File: src/rtl/reorder_buffer.sv
// Reorder buffer: allocates in program order at the tail, captures CDB results
// out of order, and commits at most one ready entry per cycle from the head.
module reorder_buffer #(
    parameter int DEPTH = 8,
    parameter int TAG_W = 3
) (
    input  logic             clk,
    input  logic             reset,
    input  logic             alloc_valid,
    input  logic             alloc_writes,
    input  logic [4:0]       alloc_dest,
    input  logic             alloc_is_branch,
    input  logic [31:0]      alloc_pc,
    input  logic [31:0]      alloc_imm_se,
    input  logic             alloc_pred_taken,
    output logic [TAG_W-1:0] ROB_entry,
    output logic             full,
    input  logic             cdb_valid,
    input  logic [TAG_W-1:0] cdb_tag,
    input  logic [31:0]      cdb_value,
    input  logic             cdb_taken,
    input  logic             mispredicted,
    output logic [TAG_W:0]   count,
    output logic             RegWrite,
    output logic [4:0]       rd,
    output logic [31:0]      WriteData,
    output logic [TAG_W-1:0] commit_tag,
    output logic             valid_in,
    output logic             committed_is_branch,
    output logic [31:0]      committed_pc,
    output logic [31:0]      commit_imm_se,
    output logic             commit_taken,
    output logic             commit_result
);

    localparam logic [TAG_W:0]   DEPTH_C = (TAG_W + 1)'(DEPTH);
    localparam logic [TAG_W-1:0] TAG_ONE = TAG_W'(1);
    localparam logic [TAG_W:0]   CNT_ONE = (TAG_W + 1)'(1);

    logic             busy_r       [DEPTH];
    logic             ready_r      [DEPTH];
    logic             writes_r     [DEPTH];
    logic [4:0]       dest_r       [DEPTH];
    logic             is_branch_r  [DEPTH];
    logic [31:0]      pc_r         [DEPTH];
    logic [31:0]      imm_se_r     [DEPTH];
    logic             pred_taken_r [DEPTH];
    logic [31:0]      value_r      [DEPTH];
    logic             taken_r      [DEPTH];

    logic [TAG_W-1:0] head_r;
    logic [TAG_W-1:0] tail_r;
    logic [TAG_W:0]   count_r;
    logic [TAG_W:0]   count_next_s;

    logic             full_s;
    logic             alloc_s;
    logic             cdb_hit_s;
    logic             commit_s;

    assign full_s    = (count_r == DEPTH_C);
    assign alloc_s   = alloc_valid && !full_s;
    assign cdb_hit_s = cdb_valid && busy_r[cdb_tag];
    assign commit_s  = busy_r[head_r] && ready_r[head_r];

    assign ROB_entry = tail_r;
    assign full      = full_s;
    assign count     = count_r;

    // Occupancy next value: simultaneous alloc and commit cancel out.
    always_comb begin
        count_next_s = count_r;
        case ({alloc_s, commit_s})
            2'b10:   count_next_s = count_r + CNT_ONE;
            2'b01:   count_next_s = count_r - CNT_ONE;
            default: count_next_s = count_r;
        endcase
    end

    // Pointers, occupancy and busy/ready flags; a flush wipes everything in flight.
    always_ff @(posedge clk or posedge reset) begin
        if (reset) begin
            head_r  <= '0;
            tail_r  <= '0;
            count_r <= '0;
            for (int i = 0; i < DEPTH; i++) begin
                busy_r[i]  <= 1'b0;
                ready_r[i] <= 1'b0;
            end
        end else if (mispredicted) begin
            head_r  <= '0;
            tail_r  <= '0;
            count_r <= '0;
            for (int i = 0; i < DEPTH; i++) begin
                busy_r[i]  <= 1'b0;
                ready_r[i] <= 1'b0;
            end
        end else begin
            if (alloc_s) begin
                busy_r[tail_r]  <= 1'b1;
                ready_r[tail_r] <= 1'b0;
                tail_r          <= tail_r + TAG_ONE;
            end
            if (cdb_hit_s) begin
                ready_r[cdb_tag] <= 1'b1;
            end
            // Commit is last so it wins over a late CDB write to the retiring head.
            if (commit_s) begin
                busy_r[head_r]  <= 1'b0;
                ready_r[head_r] <= 1'b0;
                head_r          <= head_r + TAG_ONE;
            end
            count_r <= count_next_s;
        end
    end

    // Entry payload; only observed through a busy+ready head, so no reset needed.
    always_ff @(posedge clk) begin
        if (alloc_s && !mispredicted) begin
            writes_r[tail_r]     <= alloc_writes;
            dest_r[tail_r]       <= alloc_dest;
            is_branch_r[tail_r]  <= alloc_is_branch;
            pc_r[tail_r]         <= alloc_pc;
            imm_se_r[tail_r]     <= alloc_imm_se;
            pred_taken_r[tail_r] <= alloc_pred_taken;
        end
        if (cdb_hit_s && !mispredicted) begin
            value_r[cdb_tag] <= cdb_value;
            taken_r[cdb_tag] <= cdb_taken;
        end
    end

    // Commit port: driven from the head entry while it is ready, zero otherwise.
    always_comb begin
        if (commit_s) begin
            valid_in            = 1'b1;
            RegWrite            = writes_r[head_r] && !is_branch_r[head_r];
            rd                  = dest_r[head_r];
            WriteData           = value_r[head_r];
            commit_tag          = head_r;
            committed_is_branch = is_branch_r[head_r];
            committed_pc        = pc_r[head_r];
            commit_imm_se       = imm_se_r[head_r];
            commit_taken        = taken_r[head_r];
            commit_result       = (taken_r[head_r] == pred_taken_r[head_r]);
        end else begin
            valid_in            = 1'b0;
            RegWrite            = 1'b0;
            rd                  = 5'd0;
            WriteData           = 32'd0;
            commit_tag          = '0;
            committed_is_branch = 1'b0;
            committed_pc        = 32'd0;
            commit_imm_se       = 32'd0;
            commit_taken        = 1'b0;
            commit_result       = 1'b0;
        end
    end

endmodule

File: config.mk
export PLATFORM = ihp-sg13g2
export DESIGN_NAME = reorder_buffer
export DESIGN_NICKNAME = d
export VERILOG_FILES = /design/src/rtl/reorder_buffer.sv
export SDC_FILE = /design/constraint.sdc
export NUM_CORES = 1
export LEC_CHECK = 0
export BUFFER_PORTS_ARGS = -buffer_cell sg13g2_buf_2
export CAP_MARGIN = 20
export CORE_MARGIN = 20
export CORE_UTILIZATION = 30
export DETAILED_ROUTE_END_ITERATION = 6
export PLACE_DENSITY = 0.54
export SYNTH_ARGS = -nofsm -noshare
export SYNTH_HDL_FRONTEND = slang
export SYNTH_SLANG_ARGS = --single-unit
File: constraint.sdc
create_clock -name clk -period 1.6 [get_ports clk]
set_input_delay 0.08 -clock clk [delete_from_list [all_inputs] [get_ports clk]]
set_output_delay 0.08 -clock clk [all_outputs]
set_load 0.03 [all_outputs]
File: ihp-sg13g2_excerpts/config.mk
# From ihp-sg13g2/config.mk (excerpt)
# The design's config.mk overrides what is set with ?=.
export DONT_USE_CELLS += \
sg13g2_lgcp_1 \
sg13g2_sighold \
sg13g2_slgcp_1 \
sg13g2_dfrbp_2
export MIN_ROUTING_LAYER    ?= Metal2
export MAX_ROUTING_LAYER    ?= Metal5
File: ihp-sg13g2_excerpts/tech.lef
# From ihp-sg13g2/lef/sg13g2_tech.lef (excerpt)
LAYER Metal1
  TYPE ROUTING ;
  DIRECTION HORIZONTAL ;
  PITCH 0.42 ;
  WIDTH 0.16 ;
END Metal1
LAYER Metal2
  TYPE ROUTING ;
  DIRECTION VERTICAL ;
  PITCH 0.48 ;
  WIDTH 0.20 ;
END Metal2
LAYER Metal3
  TYPE ROUTING ;
  DIRECTION HORIZONTAL ;
  PITCH 0.42 ;
  WIDTH 0.20 ;
END Metal3
LAYER Metal4
  TYPE ROUTING ;
  DIRECTION VERTICAL ;
  PITCH 0.48 ;
  WIDTH 0.20 ;
END Metal4
LAYER Metal5
  TYPE ROUTING ;
  DIRECTION HORIZONTAL ;
  PITCH 0.42 ;
  WIDTH 0.20 ;
END Metal5
# From ihp-sg13g2/lef/sg13g2_stdcell.lef (excerpt)
SITE CoreSite
  CLASS CORE ;
  SIZE 0.48 BY 3.78 ;
END CoreSite
File: ihp-sg13g2_excerpts/setRC.tcl
# From ihp-sg13g2/setRC.tcl (excerpt)
# kohm/um and pF/um, for estimates until the routed wires are extracted.
set_layer_rc -layer Metal2 -resistance 2.53519E-03 -capacitance 1.69121E-04
set_layer_rc -layer Metal3 -resistance 1.54329E-03 -capacitance 1.82832E-04
set_layer_rc -layer Metal4 -resistance 6.31424E-04 -capacitance 1.66454E-04
set_layer_rc -layer Metal5 -resistance 6.84051E-04 -capacitance 8.57431E-05
set_wire_rc -signal -resistance 2.07259E-03 -capacitance 1.73072E-04
set_wire_rc -clock -resistance 2.48603E-03 -capacitance 1.44812E-04
File: ihp-sg13g2_excerpts/cells.lib
/* Excerpt of the cell library that the flow read, with its values unchanged. It holds, for a
   selection of cell families, the type with the most total area after synthesis. It also covers
   part of the worst setup path after layout. Some of that path's arcs have their delay table, with
   only the index points near the path's slews and loads. Further tables are examples, with their
   first few index points only. Everything else is left out. */
/* ihp-sg13g2/lib/sg13g2_stdcell_typ_1p20V_25C.lib */
library (sg13g2_stdcell_typ_1p20V_25C) {
  delay_model : table_lookup;
  capacitive_load_unit (1,pf);
  leakage_power_unit : "1pW";
  time_unit : "1ns";
  voltage_unit : "1V";
  nom_temperature : 25;
  nom_voltage : 1.2;
  operating_conditions (sg13g2_stdcell_typ_1p20V_25C) {
    process : 1;
    temperature : 25;
    voltage : 1.2;
  }
  lu_table_template (TIMING_DELAY_7x7ds1) {
    variable_1 : input_net_transition;
    variable_2 : total_output_net_capacitance;
  }
  power_lut_template (passive_POWER_7x1ds1) {
    variable_1 : input_transition_time;
  }
  cell (sg13g2_buf_8) {
    area : 23.5872;
    cell_leakage_power : 692.69;
    pin (X) {
      direction : "output";
      function : "A";
      timing () {
        related_pin : "A";
        timing_sense : positive_unate;
        timing_type : combinational;
        cell_fall (TIMING_DELAY_7x7ds1) {
          index_1 ("0.0186, 0.0966");
          index_2 ("0.001, 0.1872, 0.312");
          values ( \
            "0.0630408, 0.128584, 0.164302", \
            "0.100198, 0.166951, 0.202729" \
          );
        }
      }
    }
    pin (A) {
      direction : "input";
      capacitance : 0.00856578;
    }
  }
  cell (sg13g2_dfrbpq_1) {
    area : 48.9888;
    cell_leakage_power : 510.516;
    pin (Q) {
      direction : "output";
      function : "IQ";
    }
    pin (CLK) {
      direction : "input";
      capacitance : 0.00276968;
      internal_power () {
        rise_power (passive_POWER_7x1ds1) {
          index_1 ("0.0186, 0.0966");
          values ( \
            "0.0110468, 0.0106605" \
          );
        }
      }
    }
    pin (D) {
      direction : "input";
      capacitance : 0.00141962;
    }
    pin (RESET_B) {
      direction : "input";
      capacitance : 0.00508666;
    }
    ff (IQ,IQN) {
      clear : "RESET_B'";
      clocked_on : "CLK";
      next_state : "D";
    }
  }
  cell (sg13g2_dfrbpq_2) {
    area : 50.8032;
    pin (Q) {
      direction : "output";
      function : "IQ";
      timing () {
        related_pin : "CLK";
        timing_sense : non_unate;
        timing_type : rising_edge;
        cell_rise (TIMING_DELAY_7x7ds1) {
          index_1 ("0.0186, 0.0966");
          index_2 ("0.001, 0.0468, 0.078");
          values ( \
            "0.167479, 0.239245, 0.282804", \
            "0.205028, 0.276785, 0.320311" \
          );
        }
      }
    }
    pin (CLK) {
      direction : "input";
      capacitance : 0.00277906;
    }
    pin (D) {
      direction : "input";
      capacitance : 0.00142328;
    }
    pin (RESET_B) {
      direction : "input";
      capacitance : 0.00513072;
    }
    ff (IQ,IQN) {
      clear : "RESET_B'";
      clocked_on : "CLK";
      next_state : "D";
    }
  }
  cell (sg13g2_mux2_1) {
    area : 18.144;
    cell_leakage_power : 246.339;
    pin (X) {
      direction : "output";
      function : "(!S*A0)+(S*A1)";
    }
    pin (A0) {
      direction : "input";
      capacitance : 0.00278055;
    }
    pin (A1) {
      direction : "input";
      capacitance : 0.00288461;
    }
    pin (S) {
      direction : "input";
      capacitance : 0.00505031;
    }
  }
  cell (sg13g2_nand2_1) {
    area : 7.2576;
    cell_leakage_power : 81.2456;
    pin (Y) {
      direction : "output";
      function : "!(A*B)";
    }
    pin (A) {
      direction : "input";
      capacitance : 0.00288593;
    }
    pin (B) {
      direction : "input";
      capacitance : 0.00297812;
    }
  }
  cell (sg13g2_nand3b_1) {
    area : 12.7008;
    pin (Y) {
      direction : "output";
      function : "!(!A_N*B*C)";
      timing () {
        related_pin : "A_N";
        timing_sense : positive_unate;
        timing_type : combinational;
        cell_rise (TIMING_DELAY_7x7ds1) {
          index_1 ("0.0186, 0.0966");
          index_2 ("0.001, 0.0234");
          values ( \
            "0.0549079, 0.1195", \
            "0.088347, 0.153572" \
          );
        }
      }
    }
    pin (A_N) {
      direction : "input";
      capacitance : 0.00222256;
    }
    pin (B) {
      direction : "input";
      capacitance : 0.00297309;
    }
    pin (C) {
      direction : "input";
      capacitance : 0.00298984;
    }
  }
  cell (sg13g2_nor2_2) {
    area : 10.8864;
    pin (Y) {
      direction : "output";
      function : "!(A+B)";
      timing () {
        related_pin : "B";
        timing_sense : negative_unate;
        timing_type : combinational;
        cell_fall (TIMING_DELAY_7x7ds1) {
          index_1 ("0.0186, 0.0966, 0.174");
          index_2 ("0.001, 0.0234");
          values ( \
            "0.0197571, 0.0476104", \
            "0.0386333, 0.0870498", \
            "0.0485818, 0.112864" \
          );
        }
      }
    }
    pin (A) {
      direction : "input";
      capacitance : 0.00580332;
    }
    pin (B) {
      direction : "input";
      capacitance : 0.00560432;
    }
  }
}
; ---- Word level (Yosys, flattened, before mapping)
; Memory sizes are Yosys's and may differ from the RTL's.
; Cells that the tools add are included.
[op_classes]
n_addsub = 4
order_cmp = 6
eq_ne = 4
n_mux = 45
n_bitwise = 10
n_reduce_logical = 15
[ops]
columns = operator, count
row1 = $mux 32, 3
row2 = $mux 8, 10
row3 = $and 8x8->8, 3
row4 = $mux 1, 18
row5 = $not 8->8, 2
row6 = $or 8x8->8, 2
row7 = $mux 3, 5
row8 = $ge 4x4->1 const B, 3
row9 = $lt 4x1->1 const B, 3
row10 = $not 3->4, 3
row11 = $bmux 1 s3, 3
row12 = $demux 1 s3, 3
row13 = $logic_and 1x1->1, 9
row14 = $pmux 4 s2, 1
row15 = $add 3x1->3 const B, 2
row16 = $mux 5, 1
row17 = $add 4x1->4 const B, 1
row18 = $eq 4x4->1 const B, 1
row19 = $mux 4, 1
row20 = $reduce_bool 2->1, 2
row21 = $sub 4x1->4 const B, 1
row22 = $logic_not 1->1, 3
row23 = $reduce_bool 3->1, 1
row24 = $eq 2x1->1 const B, 1
row25 = 2 further kinds, 2
[word_totals]
ff_bits = 26
ramBits = 840
input_bits = 113
out_inout_bits = 117
elab_cells = 111
n_memories = 8
[memory_table]
columns = memory, depth, width, rd, rd_ports_with_merged_regs, write_ports, line_no
row1 = imm_se_r, 8, 32, 1, 0, 1, 46  ; logic [31:0] imm_se_r [DEPTH];
row2 = pc_r, 8, 32, 1, 0, 1, 45  ; logic [31:0] pc_r [DEPTH];
row3 = value_r, 8, 32, 1, 0, 1, 48  ; logic [31:0] value_r [DEPTH];
row4 = dest_r, 8, 5, 1, 0, 1, 43  ; logic [4:0] dest_r [DEPTH];
row5 = is_branch_r, 8, 1, 1, 0, 1, 44  ; logic is_branch_r [DEPTH];
row6 = pred_taken_r, 8, 1, 1, 0, 1, 47  ; logic pred_taken_r [DEPTH];
row7 = +2 memories, n/a, n/a, n/a, n/a, n/a, n/a

; ---- Depth between registers and ports, before layout
[logic_depth]
ltp_word = 15
depth_mapped = 9
mapped_depth_nobuf = 5

; ---- Least setup slack after synthesis
; OpenSTA, ideal clock, no wires.
[synth_timing]
kind = reg2reg
startpoint = register count_r[0] (netlist: count[0])
endpoint = memory dest_r[7][1]
arrival_time_ns = 1.286
required_ns = 1.478
slack_ns = 0.192
stages_incl_launch_ff = 10
cell_sequence = dfrbpq_1 > buf_8 > nor3_2 > a21o_1 > buf_8 > nor3_2 > and2_1 > buf_8 > buf_16 > mux2_1
[synth_via]
elab_chain_len = 6
[synth_lines]
columns = item, line_no
row1 = "start, declared", 53  ; logic [TAG_W:0] count_r;
row2 = "start signal, assigned", 113  ; count_r <= count_next_s;
row3 = $eq 4x4->1, 61  ; assign full_s = (count_r == DEPTH_C);
row4 = $logic_not 1->1, 62  ; assign alloc_s = alloc_valid && !full_s;
row5 = $logic_and 1x1->1, 62
row6 = $logic_and 1x1->1, 119  ; if (alloc_s && !mispredicted) begin
row7 = $mux 1, 119
row8 = $mux 1 (not written as such), 121  ; dest_r[tail_r] <= alloc_dest;
row9 = "end, declared", 43
; Every way passes these cells.

; ---- Final worst setup path
[layout_timing]
startpoint = register head_r[0]
endpoint = output port WriteData[25]
[layout_via]
elab_chain_len = 6
[layout_lines]
columns = item, line_no
row1 = "start, declared", 51  ; logic [TAG_W-1:0] head_r;
row2 = "start signal, assigned", 111  ; head_r <= head_r + TAG_ONE;
row3 = $not 3->4 (not written as such), 64  ; assign commit_s = busy_r[head_r] && ready_r[head_r];
row4 = $bmux 1 s3, 64
row5 = $mux 1 (not written as such) (2 in series), 64
row6 = $logic_and 1x1->1, 64
row7 = $mux 32 (*), 135  ; if (commit_s) begin
row8 = "end, declared", 26  ; output logic [31:0] WriteData,
; Mark *: on every way between the ends. The rest lies on a longest branch, timed or not. The select of a mux whose other input is x is not followed.

; ---- Use of the excerpt's cells after synthesis
[synth_cell_usage]
columns = cell, count, total_area_um2
row1 = dfrbpq_1, 866, 42424.3
row2 = mux2_1, 920, 16692.5
row3 = buf_8, 87, 2052.1
row4 = nand2_1, 126, 914.5
row5 = nand3b_1, 6, 76.2
row6 = nor2_2, 1, 10.9
row7 = types not in the excerpt (26), 839, 11994.7
row8 = all cells, 2845, 74165.1

; ---- Worst setup path after layout, arc by arc
; Extracted parasitics: loads include the wires, and delays are computed at the effective capacitance, not at the whole load.
[layout_path_start]
kind = reg2out
launch_clk_at_ns = 0.3634
[layout_path_arcs]
columns = cell, pins, edges, wire_delay_in_ns, in_slew_ns, output_load_pF, cell_delay_ns, t_out_ns
row1 = dfrbpq_2, CLK->Q, rise->rise, 0.0000, 0.0268, 0.0291, 0.2153, 0.5787
row2 = buf_8, A->X, rise->rise, 0.0002, 0.0700, 0.0404, 0.0962, 0.6751
row3 = nand3b_1, A_N->Y, rise->rise, 0.0004, 0.0343, 0.0042, 0.0708, 0.7463
row4 = nand3_1, B->Y, rise->fall, 0.0000, 0.0447, 0.0087, 0.1097, 0.8561
row5 = buf_1, A->X, fall->fall, 0.0001, 0.0944, 0.0042, 0.0926, 0.9488
row6 = a221oi_1, B1->Y, fall->rise, 0.0000, 0.0253, 0.0072, 0.1531, 1.1019
row7 = buf_1, A->X, rise->rise, 0.0000, 0.1605, 0.0111, 0.1302, 1.2321
row8 = buf_8, A->X, rise->rise, 0.0001, 0.0568, 0.0611, 0.0972, 1.3294
row9 = buf_16, A->X, rise->rise, 0.0016, 0.0435, 0.0917, 0.0834, 1.4144
row10 = buf_16, A->X, rise->rise, 0.0056, 0.0376, 0.0607, 0.0768, 1.4967
row11 = buf_1, A->X, rise->rise, 0.0010, 0.0289, 0.0066, 0.0706, 1.5683
row12 = nor2_2, B->Y, rise->fall, 0.0000, 0.0363, 0.0186, 0.0493, 1.6176
row13 = buf_8, A->X, fall->fall, 0.0005, 0.0676, 0.0359, 0.0985, 1.7167
[layout_capture]
arrival_time_ns = 1.7175
required_ns = 1.5200
slack_ns = -0.1975

==> results <==
- The flow ran to the end, but the final reports show violations.
- The final reports fail on fanout limit, setup timing.
- Across all setup checks in the final design, the least slack found is -0.1975 ns.
- The repair_antennas step left the layout with diodes totalling 0.
- The worst setup path is launched from a flop.
- Setup repair after global routing could not meet its margin everywhere.
- The sequential fraction of the synthesis area is 57.20%.
- The post-route worst hold slack is 0.1095 ns.
- The net count of the finished layout is 4,417.
- The area taken by flip-flops and latches is 42,430 sq um.
- The multi-input combinational cell area is approximately 28,000 sq um.
- The final number of hold-violating endpoints came to 0.
- Data on the critical path is required at its endpoint by 1.52 ns.
- The final period demand of the worst path is 1.798 ns.
- Among all flip-flop cells after synthesis, the most frequent one is dfrbpq_1.
- The number of tapcells is 0.
- The per-cell routed wire length is roughly 36 um.
- The transition time of the tightest slew-check pin is between 0.4 and 0.5 ns.
- In this run the deepest clock path goes through 3 buffers.
- The height of the chip is between 500 and 600 um.
- The clock transition at the registers of the reported paths is 0.03 ns.
- The overall die width is 537.2 um.
- The number of H-tree levels is 4.
- The clock buffer count from CTS is 126.
- The signed area change from the synthesized netlist to the final layout is 28.33%.
- The source-to-sink clock delay at the later pin of the worst-skew pair is 0.38 ns.
- For this run, the top clock speed supported by timing is 556.3 MHz.
- In this run the mean area of a mapped cell was around 26 sq um.
- Summed over all layers, the routed wires come to around 150,000 um.
- The total number of vias is between 20,000 and 25,000.
- The Yosys warning count is 1.
- Once the floorplan was initialized, standard cells occupied 30.38% of the core.
- Clock tree synthesis found a total of 866 sinks.
- The filler cell count is approximately 14,000.
- The path category of the worst min-delay check is in -> reg.
- The global router's overall resource usage is under 10%.
- The post-detailed-placement half-perimeter wirelength is 113,700 um.
- The share of the clock period used by the worst path after layout is 112.3%.
- Setup violations remaining at the end of the flow were counted as 108.
- The total area inside the core boundary comes to ~240,000 sq um.
- The classification of the worst setup path is reg -> out.
- The kind of end point of the critical path is an output port.
- Global routing finished with a remaining overflow of 0.
- Data arrives at the worst endpoint at 1.72 ns.
- The worst IR drop on VDD is 0.01362 V.
- After the first detailed-routing iteration, the DRC count stood at roughly 860.
- The first global-routing pass estimated ~230,000 um of wire.
- The biggest fanout along the worst timing path is 8.
- The congestion estimate from routability-driven global placement came to 0.4864.
- The clock tree root driver cell is buf_16.
- The number of detailed-route iterations in the first pass is 5.
- The number of top-level pins is 230.
- The detail route stage leaves a number of antenna-violating nets equal to 0.
- TritonCTS built the clock tree.
- The clock skew is 0.01431 ns.
- Entering global routing, the biggest net connects 17 pins.
- The count of buffers added on input and output ports is 229.
- The initialized floorplan defines 130 standard-cell rows.
- The tool flagged a number of max-cap violations equal to 0.
- For this design the static power due to leakage is 10,080 nW.
- The number of unique standard cell types used by synthesis is 32.
- The post-route netlist has 18.78% of its cells at a drive strength greater than 1.
- In the synthesized netlist, the number of instances is 2,845.
- The post-synthesis cell area is 74,170 sq um.
- For the final routed database, the setup TNS stands at -15.77 ns.
- The initial antenna violation count is 2.
- The via count of the first global-routing pass is approximately 28,000.
- In the routed layout, each cell is associated on average with a via count of 5.730.
- The post-route DRC violation count is 0.
- The max-fanout violation count was 1.
- The cell area power density is 698.6 nW/um^2.
- The max-slew headroom at the worst pin is 83.48%.
- The die covers 288,600 sq um.
- After synthesis the netlist holds a flip-flop and latch count of 866.
- The max-slew violation count came to 0.
-- cell usage after synthesis (all sizes together) (2+ instances only) --
cell type  instances  area (sq um)
mux2             920         16690
dfrbpq           866         42420
buf              325          4304
mux4             140          5334
nand2            129         947.1
nor2             123         896.3
a21oi             88         798.3
a22oi             56         607.5
a221oi            51         740.3
and2              30         272.2
nor2b             29         263.1
o21ai             20         181.4
nand3             18         163.3
nor3              11         121.6
inv               10         56.25
nand3b             6         76.20
xnor2              6         87.09
and3               4         50.80
nand4              4         43.55
a21o               3         38.10
and4               2         29.03
nand2b             2         18.14
-- cell families (layout without fill, tap and decap cells) --
family,count (synthesis),in the layout,synth area share [%]
multiplexers,1060,1060,29.70
flip-flops,866,866,57.20
AND/OR/NAND/NOR,359,359,3.902
buffers and inverters,335,958,5.879
AO/OA/AOI/OAI,218,218,3.190
XOR/XNOR,6,6,0.1174
other,1,840,0.009786
-- worst max-delay path, cell delays in order (launching register included) --
cell	delay, ns
dfrbpq_2	0.22
buf_8	0.10
nand3b_1	0.07
nand3_1	0.11
buf_1	0.09
a221oi_1	0.15
buf_1	0.13
buf_8	0.10
buf_16	0.08
buf_16	0.08
buf_1	0.07
nor2_2	0.05
buf_8	0.10
-- path summary, 6_finish.rpt --
kind	start	endpoint	slack, ns	depth (start not counted)
worst max register to register	head_r[0]	busy_r[7]	0.02	15
worst min-delay path	alloc_valid	count[1]	0.11	4
worst min register to register	ready_r[3]	ready_r[3]	0.31	2
max in group asynchronous	reset	ready_r[6]	0.79	4
worst max-delay path	head_r[0]	WriteData[25]	-0.20	12
min in group asynchronous	reset	ready_r[4]	0.50	3
-- registers in the layout, indices dropped and copies added, names as in the netlist, 4 cells and up --
register and flops:
ready_r 8, count 4, is_branch_r 8, writes_r 8, imm_se_r 256, pc_r 256, dest_r 40, taken_r 8
busy_r 8, value_r 256, pred_taken_r 8
-- metrics by stage --
stage | instances | utilization (%) | setup slack (ns) | total power [W] | instance area (sq um)
after floorplan | 3684 | - | 0.1924 | 0.04295 | 80260
after global placement | 4000 | 33.90 | -0.07962 | 0.04586 | 82750
after detailed placement | 4000 | 33.90 | -0.08158 | 0.04591 | 82750
after CTS | 4295 | 38.65 | -0.2918 | 0.06650 | 94350
after global routing | 4307 | 38.99 | -0.3818 | 0.06880 | 95180
final | 4307 | 38.99 | -0.1975 | 0.06650 | 95180
-- power breakdown --
part	switching [W]	total [W]	internal, W
clock network	0.00654	0.0183	0.0118
registers	0.00120	0.0355	0.0343
logic	0.00479	0.0126	0.00784
-- routing by layer --
metal | GRT usage [%] | routed length [um] | vias to the layer above
Metal1 | - | - | 13200
Metal2 | 15.59 | 78440 | 11340
Metal3 | 12.04 | 73590 | 138
Metal4 | 0 | 1362 | 6
Metal5 | 0 | 36 | -
-- timing repair --
action | CTS | global route
hold endpoints to repair | 852 | 0
setup buffers | 59 | 27
pin swaps | 50 | 30
gates resized for setup | 468 | 97
endpoints found under the setup margin | 170 | 245
hold buffers | 112 | 0
-- layout make-up --
| type | count | share of cell area, % |
|---|---|---|
| timing repair buffer | 817 | 13.42 |
| multi-input combinational | 1643 | 29.31 |
| inverter | 10 | 0.08388 |
| sequential | 866 | 44.58 |
| clock inverter | 1 | 0.005719 |
| tie | 840 | 6.405 |
| clock buffer | 130 | 6.195 |
-- cells in the final DEF, fill, tap and decap left out, types with 6 or more instances in the layout --
| cell type | n |
|---|---|
| buf_8 | 184 |
| inv_1 | 7 |
| nor2b_1 | 26 |
| a22oi_1 | 56 |
| nor2_1 | 76 |
| buf_4 | 70 |
| nand2_1 | 124 |
| tiehi | 840 |
| dfrbpq_1 | 864 |
| nor3_1 | 7 |
| nor2_2 | 47 |
| buf_16 | 179 |
| mux4_1 | 140 |
| a221oi_1 | 51 |
| a21oi_1 | 28 |
| and2_1 | 27 |
| buf_2 | 246 |
| a21oi_2 | 60 |
| o21ai_1 | 20 |
| xnor2_1 | 6 |
| nand3_1 | 18 |
| dlygate4sd3_1 | 112 |
| nand3b_1 | 6 |
| mux2_1 | 920 |
| buf_1 | 156 |
No activity file was read; power rests on OpenSTA's default activity.
